$ cat src/rtl/gate_pkg.sv
// Shared types and constants for the gate arbiter slice.
package gate_pkg;

  localparam int unsigned DW       = 4;
  localparam int unsigned NREQ_DEF = 4;

  typedef enum logic [2:0] {
    OP_BUF  = 3'd0,
    OP_NOT  = 3'd1,
    OP_AND  = 3'd2,
    OP_NAND = 3'd3,
    OP_OR   = 3'd4,
    OP_NOR  = 3'd5,
    OP_XOR  = 3'd6,
    OP_XNOR = 3'd7
  } op_t;

endpackage

$ cat src/rtl/gates.sv
// Shared 4-bit logic unit: every gate function computed in parallel.
module gates
  import gate_pkg::*;
(
  input  logic [DW-1:0] a,
  input  logic [DW-1:0] b,
  output logic [DW-1:0] y_buf,
  output logic [DW-1:0] y_not,
  output logic [DW-1:0] y_and,
  output logic [DW-1:0] y_nand,
  output logic [DW-1:0] y_or,
  output logic [DW-1:0] y_nor,
  output logic [DW-1:0] y_xor,
  output logic [DW-1:0] y_xnor
);

  assign y_buf  = a;
  assign y_not  = ~a;
  assign y_and  = a & b;
  assign y_nand = ~(a & b);
  assign y_or   = a | b;
  assign y_nor  = ~(a | b);
  assign y_xor  = a ^ b;
  assign y_xnor = ~(a ^ b);

endmodule

$ cat src/rtl/rr_arbiter.sv
// Combinational round-robin picker: first requester at or after ptr wins.
module rr_arbiter #(
  parameter int unsigned NREQ = 4,
  parameter int unsigned IDW  = $clog2(NREQ)
) (
  input  logic [NREQ-1:0] req,
  input  logic [IDW-1:0]  ptr,
  input  logic            en,
  output logic [NREQ-1:0] gnt,
  output logic [IDW-1:0]  gnt_id
);

  logic found;
  int   idx;

  // Scan requesters in priority order starting at ptr, wrapping mod NREQ.
  always_comb begin
    gnt    = '0;
    gnt_id = '0;
    found  = 1'b0;
    idx    = 0;
    for (int k = 0; k < int'(NREQ); k++) begin
      idx = int'(ptr) + k;
      if (idx >= int'(NREQ)) idx = idx - int'(NREQ);
      if (en && !found && req[IDW'(idx)]) begin
        gnt[IDW'(idx)] = 1'b1;
        gnt_id         = IDW'(idx);
        found          = 1'b1;
      end
    end
  end

endmodule

$ cat src/rtl/gate_arbiter.sv
// Round-robin front end sharing one gates unit among NREQ requesters.
module gate_arbiter
  import gate_pkg::*;
#(
  parameter int unsigned NREQ = NREQ_DEF,
  parameter int unsigned IDW  = $clog2(NREQ)
) (
  input  logic                     clk,
  input  logic                     reset,
  input  logic [NREQ-1:0]          req_valid,
  input  logic [NREQ-1:0][2:0]     req_op,
  input  logic [NREQ-1:0][DW-1:0]  req_a,
  input  logic [NREQ-1:0][DW-1:0]  req_b,
  output logic [NREQ-1:0]          req_ready,
  output logic                     resp_valid,
  output logic [IDW-1:0]           resp_id,
  output logic [DW-1:0]            resp_y,
  input  logic                     resp_ready,
  output logic [15:0]              grant_cnt
);

  logic [IDW-1:0]  ptr;
  logic [IDW-1:0]  ptr_nxt;
  logic [NREQ-1:0] gnt;
  logic [IDW-1:0]  gnt_id;
  logic            granted;
  logic            stall;
  op_t             sel_op;
  logic [DW-1:0]   sel_a, sel_b;
  logic [DW-1:0]   y_buf, y_not, y_and, y_nand, y_or, y_nor, y_xor, y_xnor;
  logic [DW-1:0]   y_sel;

  // A held, unconsumed result blocks any new grant.
  assign stall     = resp_valid && !resp_ready;
  assign req_ready = gnt;
  assign granted   = |gnt;

  rr_arbiter #(
    .NREQ (NREQ),
    .IDW  (IDW)
  ) u_rr (
    .req    (req_valid),
    .ptr    (ptr),
    .en     (!stall),
    .gnt    (gnt),
    .gnt_id (gnt_id)
  );

  assign sel_op = op_t'(req_op[gnt_id]);
  assign sel_a  = req_a[gnt_id];
  assign sel_b  = req_b[gnt_id];

  gates u_gates (
    .a      (sel_a),
    .b      (sel_b),
    .y_buf  (y_buf),
    .y_not  (y_not),
    .y_and  (y_and),
    .y_nand (y_nand),
    .y_or   (y_or),
    .y_nor  (y_nor),
    .y_xor  (y_xor),
    .y_xnor (y_xnor)
  );

  // Pick the gates output matching the granted opcode.
  always_comb begin
    y_sel = y_buf;
    case (sel_op)
      OP_BUF:  y_sel = y_buf;
      OP_NOT:  y_sel = y_not;
      OP_AND:  y_sel = y_and;
      OP_NAND: y_sel = y_nand;
      OP_OR:   y_sel = y_or;
      OP_NOR:  y_sel = y_nor;
      OP_XOR:  y_sel = y_xor;
      OP_XNOR: y_sel = y_xnor;
      default: y_sel = y_buf;
    endcase
  end

  // Priority moves to the requester just after the winner.
  always_comb begin
    ptr_nxt = gnt_id + IDW'(1);
    if (gnt_id == IDW'(NREQ - 1)) ptr_nxt = '0;
  end

  // Result register, pointer and transaction counter.
  always_ff @(posedge clk or posedge reset) begin
    if (reset) begin
      ptr        <= '0;
      resp_valid <= 1'b0;
      resp_id    <= '0;
      resp_y     <= '0;
      grant_cnt  <= '0;
    end else if (granted) begin
      ptr        <= ptr_nxt;
      resp_valid <= 1'b1;
      resp_id    <= gnt_id;
      resp_y     <= y_sel;
      grant_cnt  <= grant_cnt + 16'd1;
    end else if (!stall) begin
      resp_valid <= 1'b0;
    end
  end

endmodule

$ cat config.mk
export PLATFORM = asap7
export DESIGN_NAME = gate_arbiter
export DESIGN_NICKNAME = d
export VERILOG_FILES = /design/src/rtl/gate_pkg.sv /design/src/rtl/gates.sv /design/src/rtl/rr_arbiter.sv /design/src/rtl/gate_arbiter.sv
export SDC_FILE = /design/constraint.sdc
export NUM_CORES = 1
export LEC_CHECK = 0
export ABC_AREA = 1
export ABC_CLOCK_PERIOD_IN_PS = 310
export CAP_MARGIN = 25
export CELL_PAD_IN_SITES_DETAIL_PLACEMENT = 1
export CELL_PAD_IN_SITES_GLOBAL_PLACEMENT = 2
export CORE_UTILIZATION = 37
export CORNER = BC
export CTS_CLUSTER_DIAMETER = 8
export CTS_CLUSTER_SIZE = 14
export DETAILED_ROUTE_END_ITERATION = 7
export DONT_BUFFER_PORTS = 1
export HOLD_SLACK_MARGIN = 6.0
export PLACE_DENSITY_LB_ADDON = 0.1
export SLEW_MARGIN = 20
export SYNTH_ARGS = -nofsm -noshare
export SYNTH_HDL_FRONTEND = slang
export SYNTH_SLANG_ARGS = --single-unit
$ cat constraint.sdc
# times in ps, capacitances in fF
create_clock -name clk -period 310 [get_ports clk]
set_input_delay 15.5 -clock clk [delete_from_list [all_inputs] [get_ports clk]]
set_output_delay 15.5 -clock clk [all_outputs]
set_load 0.5 [all_outputs]
# After elaboration in Yosys (flattened, before gate mapping)
# Index checks and enable logic that the tools add are counted.
[totals]
ff_bits = 25
inputBits = 51
out_inout_bits = 27
[classes]
add_sub_neg = 9
magnitude_cmp = 13
eq_ne = 9
mux = 45
bitwise_logic = 10
n_reduce_logical = 19
[op_table]
columns = ["cell", "count"]
rows = [
  ["4-bit case mux with 8 select lines", 1],
  ["4-bit 2-to-1 mux", 6],
  ["2-bit 2-to-1 mux", 9],
  ["1-bit 2-to-1 mux", 17],
  ["16-bit by 1-bit adder with 16-bit output, second input constant", 1],
  ["4-bit binary-select mux with 2-bit select", 2],
  ["2-bit by 4-bit < comparator with 1-bit output, second input constant", 4],
  ["4-bit NOT", 4],
  ["4-bit OR", 4],
  ["3-bit equality test, second input constant", 4],
  ["1-bit logical AND", 12],
  ["3-bit greater-or-equal comparator, second input constant", 3],
  ["1-bit binary-select mux with 2-bit select", 4],
  ["1-bit demux with 2-bit select", 4],
  ["2-bit by 1-bit greater-or-equal comparator with 1-bit output, second input constant", 4],
  ["2-bit by 1-bit subtractor with 2-bit output, second input constant", 4],
  ["2-bit by 2-bit adder with 3-bit output, second input constant", 2],
  ["3-bit binary-select mux with 2-bit select", 1],
  ["3-bit by 2-bit equality test with 1-bit output, second input constant", 2],
  ["1-bit zero test", 5],
  ["4-bit AND", 1],
  ["4-bit OR reduction", 1],
  ["4-bit XOR", 1],
  ["2-bit by 1-bit adder with 3-bit output, second input constant", 1],
  ["other kinds (8)", 8],
]

# Depth between registers and ports, before layout
# Gate-level depths: netlist (run 1).
[logic_depth]
ltp_word = 24
ltp_mapped = 18
ltp_nobuf = 16

# Modules after synthesis
# From an unflattened synthesis (run 1), not the netlist that was laid out.
[unflattened]
cells_unflattened = 384
area_unflattened_um2 = 46.219
[by_module_without_submodules]
columns = ["mod", "instances", "cells_per_inst", "area_each_um2"]
rows = [
  ["gate_arbiter", 1, 273, 34.146],
  ["rr_arbiter", 1, 79, 8.340],
  ["gates", 1, 32, 3.732],
]

# Least setup slack after synthesis (run 1)
# OpenSTA, ideal clock, no wires.
[synth_path]
path_kind = "register to register"
startpoint = "register ptr[0]"
endpoint = "register resp_y[0]"
setup_time_ps = 15.1
arrival_ps = 292.7
t_required_ps = 294.9
setup_slack_ps = 2.3
path_stages_with_launch = 18
n_path_buf = 3
period_less_slack_ps = 307.7
path_cell_list = "DFFASRHQNx1 > BUFx6f > INVx5 > BUFx12f > NAND2x1 > AOI21x1 > NOR2x2 > OAI21x1 > NOR3x1 > INVx2 > NAND2x2 > BUFx6f > AOI21x1 > NOR2x1 > XNOR2x2 > OAI21x1 > NOR3x1 > AOI21x1"
[synth_between]
elab_chain_cells = 24
elab_cells_between_ends = 94
[synth_lines]
columns = ["element", "line", "source"]
rows = [
  ["from (decl)", "gate_arbiter.sv:22", "logic [IDW-1:0] ptr;"],
  ["from (signal assigned)", "gate_arbiter.sv:97", "ptr <= ptr_nxt;"],
  ["branches (longest 24 deep; another with 2-bit by 1-bit adder with 3-bit output)", "n/a", ""],
  ["to (signal assigned)", "gate_arbiter.sv:100", "resp_y <= y_sel;"],
  ["to (decl)", "gate_arbiter.sv:17", "output logic [DW-1:0] resp_y,"],
]
# Parallel ways; which one is timed is not known. The select of a mux whose other input is x is not followed.
# A chain may end at the register's enable or synchronous reset.

# Final worst setup path (run 1)
[layout_path]
startpoint = "register ptr[0]"
endpoint = "register resp_y[2]"
# Same word-level chain as after synthesis.

==> results of run 1 <==
## state kept, by name (all words and copies together) (netlist names)
register and cells:
ptr 2, resp_id 2, grant_cnt 16, resp_valid 1, resp_y 4
## Yosys cell counts, types with 4 or more instances
library cell	instances
BUFx2	4
AND2x2	8
AOI21x1	58
NAND2x2	9
BUFx6f	10
AO21x1	8
NAND3x1	27
INVx1	64
OAI21x1	52
XOR2x2	15
AOI211x1	4
NOR2x2	11
AND3x1	8
NOR2x1	57
BUFx4f	4
BUFx3	4
NOR3x1	12
DFFASRHQNx1	25
NAND2x1	40
## critical path: cells and delay by family, from the launching register on
kind | cells | cell delay (ps)
compound gates | 6 | 75
buf+inv | 6 | 99
simple gates | 7 | 81
flops | 1 | 48
## worst max path at each step
stage / from / to / slack (ps) / depth (start not counted)
3_5_place_dp: ptr[0] / resp_y[1] / -18 / 16
5_1_grt: ptr[0] / resp_y[1] / -29 / 18
2_1_floorplan: ptr[0] / resp_y[0] / 2 / 17
3_3_place_gp: ptr[0] / resp_y[2] / -16 / 17
4_1_cts: ptr[0] / resp_y[0] / -15 / 17
6_report: ptr[0] / resp_y[2] / -15 / 19
## area by class of cell
type | count | area, um2 | share of cell area
inverter | 68 | 3.120 | 0.04856
multi-input combinational | 321 | 37.98 | 0.5911
clock inverter | 1 | 0.08748 | 0.001361
timing repair buffer | 88 | 9.535 | 0.1484
tap | 88 | 2.566 | 0.03994
clock buffer | 3 | 0.3062 | 0.004765
tie | 27 | 1.181 | 0.01838
sequential | 25 | 9.477 | 0.1475
## routing by layer
metal	vias up	global-route usage	wire length [um]
M7	-	0	0
M3	139	0.1472	538
M5	0	0.02759	77
M6	0	0	0
M1	1563	-	-
M2	2089	0.1707	478
M4	53	0.02399	88
## what timing repair did
item,CTS,global route
gates cloned,3,0
setup endpoints to repair,10,15
gates resized for setup,16,2
endpoints found under the hold margin,26,0
hold buffers,2,0
setup buffers,16,7
pin swaps,23,7
## cell usage in the layout (no fill, tap or decap)
cell	count
AOI21x1	58
INVx6	1
OR4x1	1
AND3x1	7
NOR3x2	1
AND2x2	8
NOR3x1	11
XNOR2x2	3
NAND2x1	36
NOR2x2	14
NAND2x2	13
AOI211x1	4
NOR2x1	54
OR2x2	2
INVx1	64
BUFx6f	31
INVx2	2
NAND3x1	27
BUFx2	2
INVx4	2
BUFx3	53
XOR2x1	2
OAI21x1	52
DFFASRHQNx1	25
TIEHIx1	25
AND4x1	1
TIELOx1	2
AND3x4	2
BUFx4	3
OA21x2	1
XOR2x2	15
AO21x1	8
AO32x1	1
BUFx4f	2
## kinds of logic (layout without fill, tap and decap cells)
family | after synthesis | count (layout) | synth area share
and+or+nand+nor | 177 | 177 | 0.3682
AOI/OAI and AO/OA | 124 | 124 | 0.2709
buffers and inverters | 93 | 160 | 0.1208
DFF | 25 | 25 | 0.1777
xor gates and xnor gates | 20 | 20 | 0.06069
other | 2 | 27 | 0.001640
## per-stage QoR
step                worst slack (ps)  instance area [um2]  std cells
detailed placement            -17.65                60.29        589
finish                        -15.42                64.25        621
floorplan                      2.267                54.43        466
CTS                           -14.74                63.41        614
global route                  -29.34                64.25        621
global placement              -15.69                60.29        589
==> results.md, run 1 <==
- Status: finished, violations left
- Failing checks: setup timing
- WHS Path Cells: 4
- Share of cells above drive strength 1: 0.2908
- Residual DRC: 0
- CP max stage delay: 48 ps
- Crit path DAT: 354 ps
- Worst Hold Endpoint: resp_valid
- Total gr overflow: 0
- 1st-iter DRT viols: 48
- Final setup violation count: 4
- Worst-path cell chain: BUFx3, BUFx3, NAND2x1, AOI21x1, NOR2x2, OAI21x1, OAI21x1, BUFx6f, NAND2x2, BUFx6f, BUFx3, NOR2x1, OAI21x1, NAND2x1, NAND2x1, BUFx3, NOR2x1, AOI211x1, AOI21x1
- Worst-Margin Slew: 159.8 ps
- Die Area: 196.2 um2
- Final core utilization: 0.4532
- Setup TNS: -57.40 ps
- Ports: 78
- Flops & latches, synth: 25
- Worst r2r path cells: 19
- CTS sink count: 25
- Syn. warnings: 1
- Final nets: 585
- Avg Synthesized Cell Area: 0.1209 um2
- Die Y: 14.01 um
- Detail Placement HPWL: 1.006 mm
- Cell area after synthesis: 53.33 um2
- Setup WS post-layout: -15.42 ps
- Min Hold Slack: 8.160 ps
- Largest cells by area after synthesis: DFFASRHQNx1 18%, AOI21x1 13%, OAI21x1 11%
- Crit-path max FO: 7
- First-pass GRT wire length: 1.927 mm
- Cells after Synth: 441
- FF-to-FF End: resp_y[2]
- H-tree depth: 1
- Die Wd: 14.01 um
- Largest net degree at the start of global routing: 26
- ANT cells: 0
- RSZ-0062 raised after global routing: yes
- Final period util: 1.050
- Synth area leader: DFFASRHQNx1
- Post-route ant nets: 0
- Top cell type's share of synthesized area: 0.1777
- Reg2reg setup slack: -15 ps
- Post-Route Skew: 3.322 ps
- CP Class: flip-flop to flip-flop
- Skew-Pair Late Insertion Delay: 42 ps
- Area grow syn2layout: 20.47%
- Number of max-cap violations: 0
- GPL Wtd Cong: 0.5419
- GRT Overall Usage: 0.07569
- Vias: 3844
- Critical Path Most Common Cell: BUFx3
- Drt wl/cell: 1.903 um
- Max Root-Sink Buffers: 2
- Endpoint type of the worst setup path: flip-flop
- Final hold violation count: 0
- Slowest CP cell: DFFASRHQNx1
- CTS tree: built
- Critical path startpoint category: flip-flop
- Slew HR: 0.5007
- Synth async-reset ratio: 1.000
- Final WL: 1.182 mm
- WP data required: 339 ps
- Fmax: 3073 MHz
- Fillers: 970
- Final Max Slew Viols: 0
- Primary FF master, synth: DFFASRHQNx1
- TritonRoute pass-1 iters: 2
- PortBufs: 0
- Clk root buf: BUFx4
- Row count: 44
- Sequential share of the synthesized area: 0.1777
- Clock slew at reported path FFs: 23 ps
- Min-delay src: resp_ready
- Synth unique cells: 33
- DR vias/cell: 6.190
- Core ar.: 141.8 um2
- Min Tclk post-route: 325.4 ps
- Worst Hold Class: input pin to flip-flop
- Number of global-route vias before repair: 3821
- CTS Buf Count: 3
- Reg2reg start: ptr[0]
- Initial core utilization: 0.3762
Power of run 1 is left out: the tool's default activity adds up to more than one toggle a clock period on the data nets, which glitch-free logic cannot reach.
==> run 2, diff against run 1 <==
Settings changed: ABC_AREA 1 to default, CORE_MARGIN from default to 2.5, CORE_UTILIZATION 37 to 36, REMOVE_ABC_BUFFERS from default to 1.
==> run 2 against run 1 <==
Compared with the run above: hold slack better by 3.1 ps; register-to-register slack worse by 4 ps; global-route usage down 2.6 points; synthesized cell count down 41%; clock skew up 1.6 ps; routed wire length down 23%; the run still ends with setup timing unresolved; critical endpoint unchanged; die area up 11%.
==> results.md, run 2 <==
- Status: finished, violations left (unchanged)
- Failing checks: setup timing (unchanged)
- 1st-iter DRT viols: 72 (was 48)
- Endpoint type of the worst setup path: flip-flop (unchanged)
- Final WL: 907 um (was 1.182 mm)
- Post-route ant nets: 0 (unchanged)
- Commonest non-fill, non-tap cells in the layout: 42 x BUFx3, 34 x INVx1, 25 x DFFASRHQNx1, 25 x TIEHIx1, 22 x AND2x2 (was 64 x INVx1, 58 x AOI21x1, 54 x NOR2x1)
- Crit path max-delay family: compound AO/OA/AOI/OAI gates (was buffers and inverters)
- Slew HR: 0.5038 (was 0.5007)
- Clk root buf: BUFx2 (was BUFx4)
- CP Class: flip-flop to flip-flop (unchanged)
- Skew-Pair Late Insertion Delay: 40 ps (was 42 ps)
- Worst setup path endpoint: resp_y[2] (unchanged)
- Ports: 78 (unchanged)
- Die Wd: 14.76 um (was 14.01 um)
- RSZ-0062 raised after global routing: yes (unchanged)
- Primary FF master, synth: DFFASRHQNx1 (unchanged)
- CP max stage delay: 50 ps (was 48 ps)
- Crit path buf inv count: 2 (was 6)
- Initial core utilization: 0.3751 (was 0.3762)
- ANT cells: 0 (unchanged)
- Largest register by flop count: grant_cnt (unchanged)
- First-pass GRT wire length: 1.371 mm (was 1.927 mm)
- Final period util: 1.064 (was 1.050)
- DR vias/cell: 6.698 (was 6.190)
- CTS Buf Count: 3 (unchanged)
- Reg2reg start: ptr[0] (unchanged)
- Vias: 2686 (was 3844)
- Crit-path max FO: 7 (unchanged)
- Detail Placement HPWL: 759.1 um (was 1.006 mm)
- Row count: 35 (was 44)
- Top Registers: grant_cnt: 16 flops, resp_y: 4 flops (unchanged)
- Worst-path cell chain: BUFx3, AND2x2, AO21x2, AO21x2, OR4x1, BUFx3, OA211x2, AO211x2, OA31x2, XOR2x2, AO221x1, OA211x2 (was BUFx3, BUFx3, NAND2x1, AOI21x1, NOR2x2, OAI21x1, OAI21x1, BUFx6f, NAND2x2, BUFx6f, BUFx3, NOR2x1, OAI21x1, NAND2x1, NAND2x1, BUFx3, NOR2x1, AOI211x1, AOI21x1)
- PortBufs: 0 (unchanged)
- Cell area after synthesis: 34.26 um2 (was 53.33 um2)
- Final Max Slew Viols: 0 (unchanged)
- Largest register FFs: 16 (unchanged)
- Clock slew at reported path FFs: 36 ps (was 23 ps)
- Flops & latches, synth: 25 (unchanged)
- Worst Hold Class: input pin to async pin (was input pin to flip-flop)
- Number of global-route vias before repair: 2617 (was 3821)
- GRT Overall Usage: 0.04961 (was 0.07569)
- Synth async-reset ratio: 1.000 (unchanged)
- Synth unique cells: 37 (was 33)
- Setup TNS: -133.6 ps (was -57.40 ps)
- Pre-CTS setup slack: -21.36 ps (was -17.65 ps)
- Residual DRC: 0 (unchanged)
- Top cell type's share of synthesized area: 0.2766 (was 0.1777)
- Final setup violation count: 11 (was 4)
- Final hold violation count: 0 (unchanged)
- Number of max-cap violations: 0 (unchanged)
- H-tree depth: 1 (unchanged)
- Share of cells above drive strength 1: 0.4230 (was 0.2908)
- Total gr overflow: 0 (unchanged)
- Fmax: 3033 MHz (was 3073 MHz)
- Core ar.: 91.34 um2 (was 141.8 um2)
- Post-Route Skew: 4.936 ps (was 3.322 ps)
- Final nets: 383 (was 585)
- Min Tclk post-route: 329.7 ps (was 325.4 ps)
- CTS tree: built (unchanged)
- Commonest non-fill, non-tap cell in the layout: BUFx3 (was INVx1)
- Synth area leader: DFFASRHQNx1 (unchanged)
- Worst r2r path cells: 12 (was 19)
- Setup WS post-layout: -19.69 ps (was -15.42 ps)
- Die Y: 14.76 um (was 14.01 um)
- Drt wl/cell: 2.262 um (was 1.903 um)
- Avg Synthesized Cell Area: 0.1313 um2 (was 0.1209 um2)
- Critical path depth: 12 (was 19)
- Min Hold Slack: 11.26 ps (was 8.160 ps)
- Sequential share of the synthesized area: 0.2766 (was 0.1777)
- Critical path startpoint category: flip-flop (unchanged)
- Worst-Margin Slew: 158.8 ps (was 159.8 ps)
- GPL Wtd Cong: 0.5521 (was 0.5419)
- Crit path DAT: 356 ps (was 354 ps)
- Max Root-Sink Buffers: 2 (unchanged)
- WP data required: 336 ps (was 339 ps)
- Synth top cells by count: 34 x INVx1, 25 x DFFASRHQNx1, 22 x AND2x2 (was 64 x INVx1, 58 x AOI21x1, 57 x NOR2x1)
- Slowest CP cell: DFFASRHQNx1 (unchanged)
- Cells after Synth: 261 (was 441)
- Syn. warnings: 1 (unchanged)
- Reg2reg setup slack: -20 ps (was -15 ps)
- CTS sink count: 25 (unchanged)
- Area grow syn2layout: 23.19% (was 20.47%)
- Largest net degree at the start of global routing: 26 (unchanged)
- Die Area: 217.7 um2 (was 196.2 um2)
- Final core utilization: 0.4621 (was 0.4532)
- FF-to-FF End: resp_y[2] (unchanged)
- Worst Setup SP: ptr[0] (unchanged)
- Top-count cell post-synth: INVx1 (unchanged)
- TritonRoute pass-1 iters: 4 (was 2)
- Largest cells by area after synthesis: DFFASRHQNx1 28%, AND2x2 5.6%, XNOR2x2 5.6% (was DFFASRHQNx1 18%, AOI21x1 13%, OAI21x1 11%)
## run 2: changes by cell type in the layout (fill, tap and decap cells not counted), moves of 13 or more
cell and delta:
AOI21x1 -55, NOR2x1 -51, OAI21x1 -42, INVx1 -30, NAND3x1 -26, NAND2x1 -25, BUFx6f -19, AND2x2 +14
NOR2x2 -14, NAND2x2 -13, OR3x1 +13
## run 2: what timing repair did
item                                    in CTS  in global routing
resized for setup                            5                  1
hold endpoints to repair                    26                  0
endpoints found under the setup margin      13                 16
pin swaps                                   22                  5
setup buffers                                7                  3
hold buffers                                 4                  0
## run 2: worst min path at each step
stage              endpoint  depth (start not counted)  slack [ps]
3_5_place_dp     resp_valid                          2          28
6_report       grant_cnt[5]                          2          11
2_1_floorplan    resp_valid                          2          26
4_1_cts        grant_cnt[5]                          2          11
5_1_grt        grant_cnt[5]                          2          14
3_3_place_gp     resp_valid                          2          28
## run 2: worst register-to-register path, delay by kind of cell, from the launching register on
family	cells	stage delay [ps]
XOR/XNOR	1	26
buffers and inverters	2	39
AO/OA/AOI/OAI	7	152
flip-flops	1	50
AND/OR/NAND/NOR	2	50
## run 2: logic make-up (layout without fill, tap and decap cells)
logic type / count (synthesis) / after routing / share of synthesized area
and+or+nand+nor: 91 / 91 / 0.2485
AOI/OAI and AO/OA: 74 / 74 / 0.3072
buffers and inverters: 52 / 97 / 0.08511
DFF: 25 / 25 / 0.2766
xor gates and xnor gates: 17 / 17 / 0.08000
other: 2 / 27 / 0.002553
## run 2: layer usage
metal  wire length [um]  share of wire  vias up  track usage
M6                    0              0        0            0
M1                    -              -     1042            -
M4                  127           0.14       47      0.03143
M3                  368           0.41      153      0.08695
M2                  329           0.36     1444      0.09882
M7                    0              0        -            0
M5                   82          0.090        0      0.02846
## run 2: cell type report
| type | count | area (um2) |
|---|---|---|
| multi-input combinational | 182 | 21.94 |
| tap | 70 | 2.041 |
| clock inverter | 1 | 0.08748 |
| clock buffer | 3 | 0.2187 |
| timing repair buffer | 58 | 5.715 |
| sequential | 25 | 9.477 |
| inverter | 35 | 1.545 |
| tie | 27 | 1.181 |
| fill | 637 | 49.13 |
## run 2: metrics by stage
stage | instances | area [um2]
3_3_place_gp | 383 | 40.40
5_1_grt | 401 | 42.21
4_1_cts | 398 | 41.92
6_report | 401 | 42.21
2_1_floorplan | 269 | 33.99
3_5_place_dp | 383 | 40.40
Power of run 2 is left out for the same reason.
